### src/rtl/pll_lock_sequencer.sv
`default_nettype none
// ============================================================================
// Module   : pll_lock_sequencer
// Brief    : Power-up / reset / lock-retry sequencer for a single PLLE2_BASE.
//            Optional macro PLL_SEQ_AUTO_RELOCK_EN: lock loss in READY retries
//            instead of faulting.
// Revision : 1.0 - initial release
// ============================================================================
module pll_lock_sequencer #(
  parameter int PWRUP_CYCLES  = 4,
  parameter int RST_CYCLES    = 8,
  parameter int LOCK_TIMEOUT  = 1000,
  parameter int SETTLE_CYCLES = 16,
  parameter int MAX_RETRIES   = 3,
  parameter int CNT_WIDTH     = 16
) (
  input  logic       clk,
  input  logic       RST,
  input  logic       enable,
  input  logic       locked_in,
  output logic       pll_pwrdwn,
  output logic       pll_rst,
  output logic       ready,
  output logic       fault,
  output logic [3:0] retries,
  output logic [2:0] state
);

  localparam logic [2:0] c_ST_OFF       = 3'd0;
  localparam logic [2:0] c_ST_PWRUP     = 3'd1;
  localparam logic [2:0] c_ST_RST_HOLD  = 3'd2;
  localparam logic [2:0] c_ST_WAIT_LOCK = 3'd3;
  localparam logic [2:0] c_ST_SETTLE    = 3'd4;
  localparam logic [2:0] c_ST_READY     = 3'd5;
  localparam logic [2:0] c_ST_FAULT     = 3'd6;

  localparam logic [CNT_WIDTH-1:0] c_PWRUP_LAST   = CNT_WIDTH'(PWRUP_CYCLES - 1);
  localparam logic [CNT_WIDTH-1:0] c_RST_LAST     = CNT_WIDTH'(RST_CYCLES - 1);
  localparam logic [CNT_WIDTH-1:0] c_TIMEOUT_LAST = CNT_WIDTH'(LOCK_TIMEOUT - 1);
  localparam logic [CNT_WIDTH-1:0] c_SETTLE_LAST  = CNT_WIDTH'(SETTLE_CYCLES - 1);
  localparam logic [3:0]           c_MAX_RETRIES  = 4'(MAX_RETRIES);

  logic [2:0]           state_q, state_d;
  logic [CNT_WIDTH-1:0] pcnt_q, pcnt_d;
  logic [CNT_WIDTH-1:0] tcnt_q, tcnt_d;
  logic [CNT_WIDTH-1:0] scnt_q, scnt_d;
  logic [3:0]           retries_q, retries_d;
  logic                 sync1_q, locked_s_q;
  logic                 pwrdwn_q, pwrdwn_d;
  logic                 rst_q, rst_d;
  logic                 ready_q, ready_d;
  logic                 fault_q, fault_d;

  logic                 w_timeout;
  logic [2:0]           w_retry_state;
  logic [3:0]           w_retry_cnt;

  // State register, counters, LOCKED synchroniser and registered outputs
  always_ff @(posedge clk) begin
    if (RST) begin
      state_q    <= c_ST_OFF;
      pcnt_q     <= '0;
      tcnt_q     <= '0;
      scnt_q     <= '0;
      retries_q  <= 4'd0;
      sync1_q    <= 1'b0;
      locked_s_q <= 1'b0;
      pwrdwn_q   <= 1'b1;
      rst_q      <= 1'b1;
      ready_q    <= 1'b0;
      fault_q    <= 1'b0;
    end else begin
      state_q    <= state_d;
      pcnt_q     <= pcnt_d;
      tcnt_q     <= tcnt_d;
      scnt_q     <= scnt_d;
      retries_q  <= retries_d;
      sync1_q    <= locked_in;
      locked_s_q <= sync1_q;
      pwrdwn_q   <= pwrdwn_d;
      rst_q      <= rst_d;
      ready_q    <= ready_d;
      fault_q    <= fault_d;
    end
  end

  // >= rather than == so a timeout still fires after SETTLE falls back to
  // WAIT_LOCK with tcnt already saturated at the limit.
  assign w_timeout     = (tcnt_q >= c_TIMEOUT_LAST);
  assign w_retry_state = (retries_q < c_MAX_RETRIES) ? c_ST_RST_HOLD : c_ST_FAULT;
  assign w_retry_cnt   = (retries_q < c_MAX_RETRIES) ? retries_q + 4'd1 : retries_q;

  // Next-state logic
  always_comb begin
    state_d   = state_q;
    pcnt_d    = pcnt_q;
    tcnt_d    = tcnt_q;
    scnt_d    = scnt_q;
    retries_d = retries_q;
    if (!enable) begin
      state_d = c_ST_OFF;
    end else begin
      case (state_q)
        c_ST_OFF: begin
          retries_d = 4'd0;
          pcnt_d    = '0;
          state_d   = c_ST_PWRUP;
        end
        c_ST_PWRUP: begin
          if (pcnt_q == c_PWRUP_LAST) begin
            pcnt_d  = '0;
            state_d = c_ST_RST_HOLD;
          end else begin
            pcnt_d = pcnt_q + 1'b1;
          end
        end
        c_ST_RST_HOLD: begin
          if (pcnt_q == c_RST_LAST) begin
            tcnt_d  = '0;
            state_d = c_ST_WAIT_LOCK;
          end else begin
            pcnt_d = pcnt_q + 1'b1;
          end
        end
        c_ST_WAIT_LOCK: begin
          if (!w_timeout) tcnt_d = tcnt_q + 1'b1;
          if (locked_s_q) begin
            scnt_d  = '0;
            state_d = c_ST_SETTLE;
          end else if (w_timeout) begin
            pcnt_d    = '0;
            retries_d = w_retry_cnt;
            state_d   = w_retry_state;
          end
        end
        c_ST_SETTLE: begin
          if (!w_timeout) tcnt_d = tcnt_q + 1'b1;
          if (!locked_s_q) begin
            state_d = c_ST_WAIT_LOCK;
          end else if (scnt_q == c_SETTLE_LAST) begin
            state_d = c_ST_READY;
          end else if (w_timeout) begin
            pcnt_d    = '0;
            retries_d = w_retry_cnt;
            state_d   = w_retry_state;
          end else begin
            scnt_d = scnt_q + 1'b1;
          end
        end
        c_ST_READY: begin
          if (!locked_s_q) begin
`ifdef PLL_SEQ_AUTO_RELOCK_EN
            pcnt_d    = '0;
            retries_d = w_retry_cnt;
            state_d   = w_retry_state;
`else
            state_d   = c_ST_FAULT;
`endif
          end
        end
        c_ST_FAULT: begin
          state_d = c_ST_FAULT;
        end
        default: begin
          state_d = c_ST_OFF;
        end
      endcase
    end
  end

  // Output decode from the next state so registered outputs track state_q
  always_comb begin
    pwrdwn_d = 1'b1;
    rst_d    = 1'b1;
    ready_d  = 1'b0;
    fault_d  = 1'b0;
    case (state_d)
      c_ST_PWRUP, c_ST_RST_HOLD: begin
        pwrdwn_d = 1'b0;
      end
      c_ST_WAIT_LOCK, c_ST_SETTLE: begin
        pwrdwn_d = 1'b0;
        rst_d    = 1'b0;
      end
      c_ST_READY: begin
        pwrdwn_d = 1'b0;
        rst_d    = 1'b0;
        ready_d  = 1'b1;
      end
      c_ST_FAULT: begin
        fault_d = 1'b1;
      end
      default: begin
        pwrdwn_d = 1'b1;
      end
    endcase
  end

  assign pll_pwrdwn = pwrdwn_q;
  assign pll_rst    = rst_q;
  assign ready      = ready_q;
  assign fault      = fault_q;
  assign retries    = retries_q;
  assign state      = state_q;

endmodule
`default_nettype wire

### config.mk
export PLATFORM = ihp-sg13g2
export DESIGN_NAME = pll_lock_sequencer
export DESIGN_NICKNAME = d
export VERILOG_FILES = /design/src/rtl/pll_lock_sequencer.sv
export SDC_FILE = /design/constraint.sdc
export NUM_CORES = 1
export LEC_CHECK = 0
export ABC_AREA = 1
export BUFFER_PORTS_ARGS = -buffer_cell sg13g2_buf_2
export CAP_MARGIN = 20
export CORE_MARGIN = 17
export CORE_UTILIZATION = 45
export DETAILED_ROUTE_END_ITERATION = 8
export PLACE_DENSITY = 0.77
export SYNTH_ARGS = -nofsm -noshare
export SYNTH_HDL_FRONTEND = slang
export SYNTH_SLANG_ARGS = --single-unit
### constraint.sdc
create_clock -name clk -period 1.3 [get_ports clk]
set_input_delay 0.065 -clock clk [delete_from_list [all_inputs] [get_ports clk]]
set_output_delay 0.065 -clock clk [all_outputs]
set_load 0.005 [all_outputs]
==> metrics.md, run 1 <==
| Metric | Value |
|---|---|
| Max-fanout violation count | 1 |
| Failing checks | max-fanout violations, negative setup slack |
| Crit path cell chain | inv_2 -> nand2_2 -> nor3_2 -> buf_2 -> nand3_1 -> nand2_2 -> nand2_2 -> buf_1 -> nor2b_1 -> nor2_1 -> nor3_2 |
| Die X | 149 um |
| Flop2flop setup slack | -20 ps |
| Reg2reg path depth | 11 |
| Slew headroom | 90.0% |
| Place WS | -75.1 ps |
| CP Launch Type | flip-flop |
| Hold Fails Final Rpt | 0 |
| PwrDens | 513 nW/um^2 |
| Share of layout cells above drive strength 1 | 25.7% |
| Final setup skew | 6.39 ps |
| H-tree levels | 4 |
| WL per Instance | 18.1 um |
| Comb power frac | 3.5% |
| Antenna Nets Post-Route | 0 |
| Hold EP | tcnt_q[3] |
| Max-Cap Viols | 0 |
| Die area | 22,200 um^2 |
| Synth cell types | 30 |
| Vias in the first global route | 2,997 |
| Worst Max-Slew Pin Slew | 250 ps |
| Sw frac | 15.1% |
| Fillers | 640 |
| Post-Syn Area | 5930 um^2 |
| CP required | 1510 ps |
| Worst-Skew Late Latency | 340 ps |
| Iteration-0 DRC Markers | 211 |
| Area delta synth->final | 36.8% |
| Post-route cell area | 8120 um^2 |
| Worst Setup Slack, final | -21.9 ps |
| # diodes | 0 |
| Crit Path Class | reg2reg |
| Crit share post-route | 102% |
| CTS Root Cell | buf_4 |
| GRT Overall Usage | 6.78% |
| CP endpoint kind | flip-flop |
| Tapcells | 0 |
| Hold Path Cell Cnt | 5 |
| Fin crit period | 1320 ps |
| Core footprint | 12,500 um^2 |
| Critical path's slowest cell | dfrbpq_1 |
| CTS buffer count | 17 |
| RSZ-0062 raised after global routing | yes |
| Synth warn | 1 |
| Grt ovf | 0 |
| Int Pwr | 3.53 mW |
| Nets | 622 |
| Peak VDD IR | 9.25 mV |
| Worst-path fanout max | 7 |
| Status | finished with violations |
| I/O Pins | 15 |
| Hold Path Origin | enable |
| Via count | 3,270 |
| Cell Rows | 29 |
| Max Fclk | 757 MHz |
| Top cell by count, worst path | nand2_2 |
| Post-DP Area | 7020 um^2 |
| Longest Clk Path Bufs | 2 |
| Min-Delay Path Class | in2reg |
| NetSw | 630 uW |
| Largest net degree at the start of global routing | 17 |
| Clock transition at the registers of the reported paths | 30 ps |
| CTS tree | built |
| DR pass1 iterations | 4 |
| Setup violations, final | 3 |
| Leak | 321 nW |
| Reg power frac | 61.4% |
| Post-synthesis cell count | 417 |
| Clk network pwr share | 35.2% |
| GP Congestion | 0.458 |
| Port bufs | 14 |
| Starting density of the core | 47.4% |
| Dpl hpwl | 7.84 mm |
| Die Height | 149 um |
| Clock Sinks | 61 |
| First-pass GRT wire length | 16.8 mm |
| Dpl cells | 560 |
| Finished Layout Cells | 619 |
| Mapped Avg Cell Area | 14.2 um^2 |
| Final Max Tran Viols | 0 |
| Sequential fraction of the synthesis area | 50.4% |
| Routed Wire Length | 11.2 mm |
| Initial antenna violation count | 0 |
| Data arrival, critical path | 1530 ps |
| Slowest cell delay on critical path | 180 ps |
| Reg-to-reg critical path endpoint | tcnt_q[1] |
| Vias per Instance | 5.28 |
| Worst reg2reg startpoint | tcnt_q[10] |
| Power consumption | 4.16 mW |
| Number of remaining DRC errors | 0 |
| Seq cells post-synth | 61 |
logic make-up after synthesis:
| kind of cell | synth area share [%] |
|---|---|
| AO/OA/AOI/OAI | 6.91 |
| buffers and inverters | 7.15 |
| AND/OR/NAND/NOR | 34.7 |
| other | 0.122 |
| flip-flops | 50.4 |
| XOR/XNOR | 0.734 |
cell usage in the layout, fill, tap and decap left out, types with 21 or more instances in the layout:
cell type,count
tiehi,61
a21oi_1,23
nor3_2,21
dfrbpq_1,51
nor3_1,26
buf_2,23
nor2_2,31
nor2_1,41
buf_1,98
nand3_1,31
nand2_1,38
inv_1,41
worst max-delay path, delay by kind of cell, from the launching register on:
kind | cells | cell delay [ps]
buffers and inverters | 3 | 270
flip-flops | 1 | 180
AND/OR/NAND/NOR | 8 | 760
state kept, by name (all words and copies together) (netlist names):
signal	flops
scnt_q	16
sync1_q	1
tcnt_q	16
pll_pwrdwn	1
state	3
retries	4
ready	1
pll_rst	1
pcnt_q	16
locked_s_q	1
fault	1
cells in the mapped netlist:
library cell	number	area (um^2)
nand3_1	31	281
a21oi_2	1	14.5
buf_2	3	27.2
inv_4	3	32.7
nor2_1	66	479
buf_4	1	14.5
nor2_2	6	65.3
xor2_1	1	14.5
and2_1	4	36.3
tiehi	1	7.26
and3_1	1	12.7
or2_1	1	9.07
nand3b_1	4	50.8
o21ai_1	12	109
nand4_1	8	87.1
buf_1	3	21.8
inv_1	55	299
a21oi_1	26	236
nor2b_1	12	109
xnor2_1	2	29.0
nor3_1	41	372
nor3_2	6	98.0
a22oi_1	2	21.7
nand2b_1	1	9.07
nor2b_2	1	12.7
nand2_1	53	385
dfrbpq_1	61	2990
a221oi_1	2	29.0
nand2_2	5	54.4
inv_2	4	29.0
timing repair:
action,4_1_cts,5_1_grt
setup buffers,8,30
hold endpoints to repair,5,0
hold buffers,2,0
setup endpoints to repair,26,52
resized for setup,12,85
pin swaps,9,35
power groups by stage:
stage / sequential, mW / clock, mW / combinational (mW)
floorplan: 2.58 / 0 / 0.0690
global placement: 2.58 / 0 / 0.110
detailed placement: 2.58 / 0 / 0.112
CTS: 2.55 / 1.50 / 0.119
global route: 2.55 / 1.59 / 0.160
finish: 2.56 / 1.47 / 0.144
layer usage:
layer / vias to the layer above / global-route usage [%] / wire length [um]
Metal2: 1394 / 19.2 / 6660
Metal3: 126 / 9.04 / 3910
Metal5: - / 0 / 0
Metal1: 1750 / - / -
Metal4: 0 / 0.0623 / 660
how the worst max path moves through the flow:
stage | slack (ps) | endpoint | start | cells past startpoint
after detailed placement | -80 | pcnt_q[8] | state[1] | 13
after floorplan | 30 | tcnt_q[9] | state[1] | 12
final | -20 | tcnt_q[1] | tcnt_q[10] | 11
after CTS | -5 | pcnt_q[7] | state[1] | 12
after global placement | -60 | pcnt_q[8] | state[1] | 13
after global routing | -140 | tcnt_q[9] | tcnt_q[10] | 12
per-stage QoR:
stage	hold slack, ps	util [%]	setup TNS (ps)
2_1_floorplan	155	-	0
3_3_place_gp	219	56.1	-178
3_5_place_dp	218	56.1	-842
4_1_cts	61.6	60.4	-4.99
5_1_grt	95.6	64.9	-2640
6_report	87.1	64.9	-36.3
final cells by class:
| cell class | count | area, um^2 | share of cell area, % |
|---|---|---|---|
| Inverter | 62 | 396 | 4.87 |
| Multi-Input combinational cell | 286 | 2790 | 34.4 |
| Clock buffer | 17 | 392 | 4.83 |
| Sequential cell | 61 | 3010 | 37.0 |
| Clock inverter | 3 | 16.3 | 0.201 |
| Timing Repair Buffer | 129 | 1080 | 13.2 |
| Tie cell | 61 | 443 | 5.45 |
Note: power is estimated with default switching activity, not from simulation.
==> inputs of run 2 (changes only) <==
ABC_AREA = 0   (was 1)
PLACE_DENSITY = 0.76   (was 0.77)
==> run 2 against run 1 <==
  * The flow still finishes with violations (max-fanout violations, negative setup slack)
  * Combinational power is 3% higher
  * Design area is 6.8% higher
  * Clock power increased by 9.5%
  * First-iteration DRC count grew 31%
  * Cell count grew 2.6%
  * Sequential cell count did not move
  * Clock skew rose by 0.53 ps
==> metrics.md, run 2 <==
| Metric | Value |
|---|---|
| Tapcells | 0 (unchanged) |
| Worst-path fanout max | 7 (unchanged) |
| Synth warn | 1 (unchanged) |
| Post-route cell area | 8670 um^2 (was 8120 um^2) |
| Longest Clk Path Bufs | 2 (unchanged) |
| CTS tree | built (unchanged) |
| Vias per Instance | 5.50 (was 5.28) |
| Min-Delay Path Class | in2reg (unchanged) |
| Worst Max-Slew Pin Slew | 330 ps (was 250 ps) |
| Share of layout cells above drive strength 1 | 23.0% (was 25.7%) |
| Biggest regs | pcnt_q: 16 flops, scnt_q: 16 flops, tcnt_q: 16 flops (unchanged) |
| WL per Instance | 19.8 um (was 18.1 um) |
| Nets | 626 (was 622) |
| Post-synth top cells | nor2_1, dfrbpq_1, inv_1 (unchanged) |
| Crit Path Class | reg2reg (unchanged) |
| Largest net degree at the start of global routing | 17 (unchanged) |
| Fillers | 598 (was 640) |
| Synth cell types | 32 (was 30) |
| Post-DP Area | 7370 um^2 (was 7020 um^2) |
| Hold Path Origin | locked_in (was enable) |
| # diodes | 0 (unchanged) |
| Die X | 151 um (was 149 um) |
| Clock Sinks | 61 (unchanged) |
| Final Max Tran Viols | 0 (unchanged) |
| Hold Fails Final Rpt | 0 (unchanged) |
| Fin crit period | 1410 ps (was 1320 ps) |
| Starting density of the core | 46.4% (was 47.4%) |
| Grt ovf | 0 (unchanged) |
| First-pass GRT wire length | 19.7 mm (was 16.8 mm) |
| Metal2 Use GR | 21.0% (was 19.2%) |
| Status | finished with violations (unchanged) |
| I/O Pins | 15 (unchanged) |
| CP required | 1510 ps (about the same) |
| Mapped Avg Cell Area | 15.3 um^2 (was 14.2 um^2) |
| Cell Rows | 30 (was 29) |
| Crit share post-route | 109% (was 102%) |
| Global-route Metal3 utilization | 10.4% (was 9.04%) |
| Cell taking the most area after synthesis | dfrbpq_1 (unchanged) |
| GR Layer Usage Metal4 | 0.306% (was 0.0623%) |
| Failing checks | max-fanout violations, negative setup slack (unchanged) |
| Finished Layout Cells | 635 (was 619) |
| H-tree levels | 4 (unchanged) |
| Worst-Skew Late Latency | 330 ps (was 340 ps) |
| Dpl cells | 560 (unchanged) |
| Die Height | 151 um (was 149 um) |
| Most frequent cell after synthesis | nor2_1 (unchanged) |
| Fin Hold WS | 259 ps (was 87.1 ps) |
| GRT Overall Usage | 7.59% (was 6.78%) |
| Slew headroom | 86.8% (was 90.0%) |
| Place WS | -98.6 ps (was -75.1 ps) |
| Vias in the first global route | 3,333 (was 2,997) |
| Worst reg2reg startpoint | tcnt_q[5] (was tcnt_q[10]) |
| GRT Max-Usage Layer | Metal2 (unchanged) |
| Worst Setup Slack, final | -113 ps (was -21.9 ps) |
| DR pass1 iterations | 4 (unchanged) |
| Final setup skew | 6.92 ps (was 6.39 ps) |
| Yosys top cell area share | 48.8% (was 50.4%) |
| Iteration-0 DRC Markers | 276 (was 211) |
| Routed Wire Length | 12.6 mm (was 11.2 mm) |
| Max-fanout violation count | 1 (unchanged) |
| Area delta synth->final | 41.8% (was 36.8%) |
| Port bufs | 14 (unchanged) |
| Die area | 22,700 um^2 (was 22,200 um^2) |
| CTS Root Cell | buf_4 (unchanged) |
| Antenna Nets Post-Route | 0 (unchanged) |
| Initial antenna violation count | 0 (unchanged) |
| Dominant synthesized flop cell | dfrbpq_1 (unchanged) |
| CP Launch Type | flip-flop (unchanged) |
| Seq cells post-synth | 61 (unchanged) |
| GP Congestion | 0.443 (was 0.458) |
| Setup violations, final | 39 (was 3) |
| Max-Cap Viols | 0 (unchanged) |
| Number of remaining DRC errors | 0 (unchanged) |
| Via count | 3,495 (was 3,270) |
| Peak VDD IR | 11.7 mV (was 9.25 mV) |
| Setup TNS | -1780 ps (was -36.3 ps) |
| Sequential fraction of the synthesis area | 48.8% (was 50.4%) |
| Top area cells in the synthesized netlist | dfrbpq_1, nor2_1, xnor2_1 (was dfrbpq_1, nor2_1, nand2_1) |
| Clock transition at the registers of the reported paths | 30 ps (about the same) |
| Max Fclk | 708 MHz (was 757 MHz) |
| Leak | 344 nW (was 321 nW) |
| Worst Setup SP | tcnt_q[5] (was tcnt_q[10]) |
| CTS buffer count | 17 (unchanged) |
| Post-synthesis cell count | 400 (was 417) |
| Dpl hpwl | 8.29 mm (was 7.84 mm) |
| Core footprint | 13,200 um^2 (was 12,500 um^2) |
| PwrDens | 496 nW/um^2 (was 513 nW/um^2) |
| Most common cell after layout, fill and taps aside | buf_1 (unchanged) |
| Data arrival, critical path | 1620 ps (was 1530 ps) |
| Post-Syn Area | 6120 um^2 (was 5930 um^2) |
| Most frequent cells in the layout | buf_1, tiehi, dfrbpq_1 (unchanged) |
| CP endpoint kind | flip-flop (unchanged) |
| RSZ-0062 raised after global routing | yes (unchanged) |
-- run 2: path summary, 6_finish.rpt --
path	to	slack (ps)	cells after the start
worst max-delay path	scnt_q[14]	-110	11
worst min register to register	tcnt_q[15]	280	2
worst max register to register	scnt_q[14]	-110	11
worst min-delay path	sync1_q	260	3
-- run 2: power breakdown --
part | total [mW] | internal, mW | switching, mW
Sequential | 2.54 | 2.54 | 0.00336
Clock | 1.61 | 1.04 | 0.576
Combinational | 0.148 | 0.0573 | 0.0905
Total | 4.30 | 3.63 | 0.669
-- run 2: cells by family after synthesis --
family / after synthesis / synth area share (%)
AOI/OAI and AO/OA: 75 / 12.1
xor gates and xnor gates: 21 / 4.98
buffers and inverters: 41 / 4.66
DFF: 61 / 48.8
muxes: 2 / 0.593
other: 1 / 0.119
and+or+nand+nor: 199 / 28.7
-- run 2: final cells by class --
class	instances	area, um^2	area share, %
Clock buffer	29	479	5.52
Clock inverter	3	16.3	0.188
Inverter	29	172	1.99
Timing Repair Buffer	155	1400	16.1
Tie cell	61	443	5.10
Sequential cell	61	3010	34.7
Multi-Input combinational cell	297	3160	36.4
-- run 2: what timing repair did --
item,CTS,global route
pin swaps,32,73
hold buffers,3,0
endpoints found under the hold margin,5,0
gates resized for setup,35,66
setup buffers,23,24
endpoints found under the setup margin,51,56
-- run 2: worst max-delay path, cell delays in order (launching register included) --
cell and delay [ps]:
dfrbpq_1 180, and4_1 190, and2_2 120, buf_1 70, a221oi_1 90, o21ai_1 150, buf_4 160, buf_2 90
buf_8 70, nor2_2 30, xnor2_1 90, nor2_1 60
-- run 2: metrics by stage --
step | utilization (%) | power (mW)
finish | 65.8 | 4.30
global route | 65.8 | 4.44
CTS | 62.7 | 4.30
detailed placement | 55.9 | 2.69
global placement | 55.9 | 2.68
floorplan | - | 2.64
-- run 2: per-layer routing --
metal	share of wire, %	routed length, um	vias to the layer above
Metal1	-	-	1811
Metal2	56	7010	1542
Metal3	38	4820	142
Metal4	5.8	732	0
Metal5	0	0	-
==> inputs of run 3 (changes only) <==
CELL_PAD_IN_SITES_DETAIL_PLACEMENT = 0   (was unset)
CELL_PAD_IN_SITES_GLOBAL_PLACEMENT = 1   (was unset)
CORE_UTILIZATION = 44   (was 45)
PLACE_DENSITY = 0.88   (was 0.76)
==> run 3 against run 2 <==
  * The run still ends with max-fanout violations, negative setup slack unresolved
  * Largest power group unchanged
  * Cell count grew 1.7%
  * Clock skew shrank 0.91 ps
  * Sequential share of layout area shrank 0.37 points
  * Worst hold slack lost 240 ps
  * Non-clock buffer count grew 12
  * Critical endpoint is now scnt_q[15]
  * Global-route usage shrank 0.51 points
==> metrics.md, run 3 (same netlist as run 2, synthesis figures left out) <==
| Metric | Value |
|---|---|
| WL per Instance | 19.5 um (was 19.8 um) |
| Number of remaining DRC errors | 0 (unchanged) |
| Core footprint | 13,300 um^2 (was 13,200 um^2) |
| Share of layout cells above drive strength 1 | 22.1% (was 23.0%) |
| Crit Path Class | reg2reg (unchanged) |
| Via count | 3,527 (was 3,495) |
| Finished Layout Cells | 646 (was 635) |
| Port bufs | 14 (unchanged) |
| Fillers | 654 (was 598) |
| Dpl hpwl | 8.49 mm (was 8.29 mm) |
| Routed Wire Length | 12.6 mm (about the same) |
| Final Max Tran Viols | 0 (unchanged) |
| Tapcells | 0 (unchanged) |
| CTS Root Cell | buf_4 (unchanged) |
| Nets | 638 (was 626) |
| Clock transition at the registers of the reported paths | 30 ps (about the same) |
| Status | finished with violations (unchanged) |
| Worst-path fanout max | 4 (was 7) |
| Slew headroom | 88.0% (was 86.8%) |
| Largest net degree at the start of global routing | 17 (unchanged) |
| Post-DP Area | 7450 um^2 (was 7370 um^2) |
| Final setup skew | 6.01 ps (was 6.92 ps) |
| Grt ovf | 0 (unchanged) |
| Max Fclk | 708 MHz (about the same) |
| Area delta synth->final | 43.1% (was 41.8%) |
| Die Height | 152 um (was 151 um) |
| Cell Rows | 30 (unchanged) |
| Hold EP | state[2] (was sync1_q) |
| Data arrival, critical path | 1620 ps (about the same) |
| Reg2reg path depth | 10 (was 11) |
| Vias in the first global route | 3,350 (was 3,333) |
| DR pass1 iterations | 4 (unchanged) |
| Most common cell after layout, fill and taps aside | buf_1 (unchanged) |
| # diodes | 0 (unchanged) |
| Vias per Instance | 5.46 (was 5.50) |
| Max-Cap Viols | 0 (unchanged) |
| Starting density of the core | 45.9% (was 46.4%) |
| Die area | 23,100 um^2 (was 22,700 um^2) |
| I/O Pins | 15 (unchanged) |
| Peak VDD IR | 4.73 mV (was 11.7 mV) |
| Leak | 341 nW (was 344 nW) |
| Hold Path Cell Cnt | 3 (unchanged) |
| Worst Setup Slack, final | -113 ps (about the same) |
| Place WS | -113 ps (was -98.6 ps) |
| Initial antenna violation count | 0 (unchanged) |
| Min-Delay Path Class | in2reg (unchanged) |
| First-pass GRT wire length | 19.5 mm (was 19.7 mm) |
| Max-fanout violation count | 1 (unchanged) |
| Fin crit period | 1410 ps (about the same) |
| Power consumption | 4.30 mW (about the same) |
| Worst-Skew Late Latency | 330 ps (about the same) |
| CP required | 1510 ps (about the same) |
| CTS tree | built (unchanged) |
| Failing checks | max-fanout violations, negative setup slack (unchanged) |
| Hold Fails Final Rpt | 0 (unchanged) |
| Crit share post-route | 109% (about the same) |
| Most frequent cells in the layout | buf_1, tiehi, dfrbpq_1 (unchanged) |
| CTS buffer count | 17 (unchanged) |
| CP endpoint kind | flip-flop (unchanged) |
| H-tree levels | 4 (unchanged) |
| GP Congestion | 0.460 (was 0.443) |
| GRT Overall Usage | 7.08% (was 7.59%) |
| Worst Max-Slew Pin Slew | 302 ps (was 330 ps) |
| Post-route cell area | 8760 um^2 (was 8670 um^2) |
| PwrDens | 491 nW/um^2 (was 496 nW/um^2) |
| Flop2flop setup slack | -110 ps (about the same) |
| Setup violations, final | 50 (was 39) |
| RSZ-0062 raised after global routing | yes (unchanged) |
| Biggest regs | pcnt_q: 16 flops, scnt_q: 16 flops, tcnt_q: 16 flops (unchanged) |
| Iteration-0 DRC Markers | 296 (was 276) |
| Clock Sinks | 61 (unchanged) |
| Worst reg2reg startpoint | tcnt_q[14] (was tcnt_q[5]) |
| CP Launch Type | flip-flop (unchanged) |
| Die X | 152 um (was 151 um) |
| Dpl cells | 567 (was 560) |
| Reg-to-reg critical path endpoint | scnt_q[15] (was scnt_q[14]) |
| Antenna Nets Post-Route | 0 (unchanged) |
| Hold Path Origin | enable (was locked_in) |
| Longest Clk Path Bufs | 2 (unchanged) |
## run 3: stage by stage
| step | TNS [ps] | hold WS (ps) | util (%) |
|---|---|---|---|
| after global routing | -10250 | 19.7 | 65.7 |
| after floorplan | -212 | 155 | - |
| after detailed placement | -2780 | 222 | 55.9 |
| after global placement | -2980 | 220 | 55.9 |
| after CTS | -580 | 11.5 | 61.7 |
| final | -2770 | 21.5 | 65.7 |
## run 3: timing repair
item	in CTS	in global routing
hold endpoints to repair	2	0
cloned	0	0
endpoints found under the setup margin	49	57
setup buffers	9	39
gates resized for setup	31	61
hold buffers	2	0
pin swaps	22	59
## run 3: how the worst max path moves through the flow
| stage | start | endpoint | slack (ps) |
|---|---|---|---|
| after floorplan | state[0] | scnt_q[5] | -30 |
| after global placement | state[0] | tcnt_q[8] | -100 |
| after detailed placement | tcnt_q[11] | scnt_q[15] | -110 |
| after CTS | tcnt_q[11] | scnt_q[15] | -50 |
| after global routing | tcnt_q[14] | scnt_q[9] | -270 |
| final | tcnt_q[14] | scnt_q[15] | -110 |
## run 3: layout make-up
type                    instances  area [um^2]  area share [%]
tie cells                      61          443            5.06
clock inverters                 3         16.3           0.186
multi-input cells             297         3140            35.9
flip-flops and latches         61         3000            34.3
inverters                      29          165            1.89
repair buffers                167         1520            17.3
clock buffers                  28          472            5.39
## run 3: worst max-delay path: stages (launching register included)
cell and delay, ps:
dfrbpq_2 190, nor4_2 190, nand3_1 120, buf_4 100, buf_1 70, a21oi_2 70, buf_2 110, nand2_1 80
nor3_2 110, mux2_1 190, a21oi_2 70
## run 3: layer usage
metal	vias to the layer above	routed length (um)	track usage [%]
Metal2	1568	7220	19.5
Metal5	-	0	0
Metal1	1838	-	-
Metal4	0	597	0
Metal3	121	4780	10.0
## run 3: power breakdown
part	internal (mW)	switching [mW]
Sequential	2.54	0.00243
Combinational	0.0587	0.0902
Clock	1.03	0.579
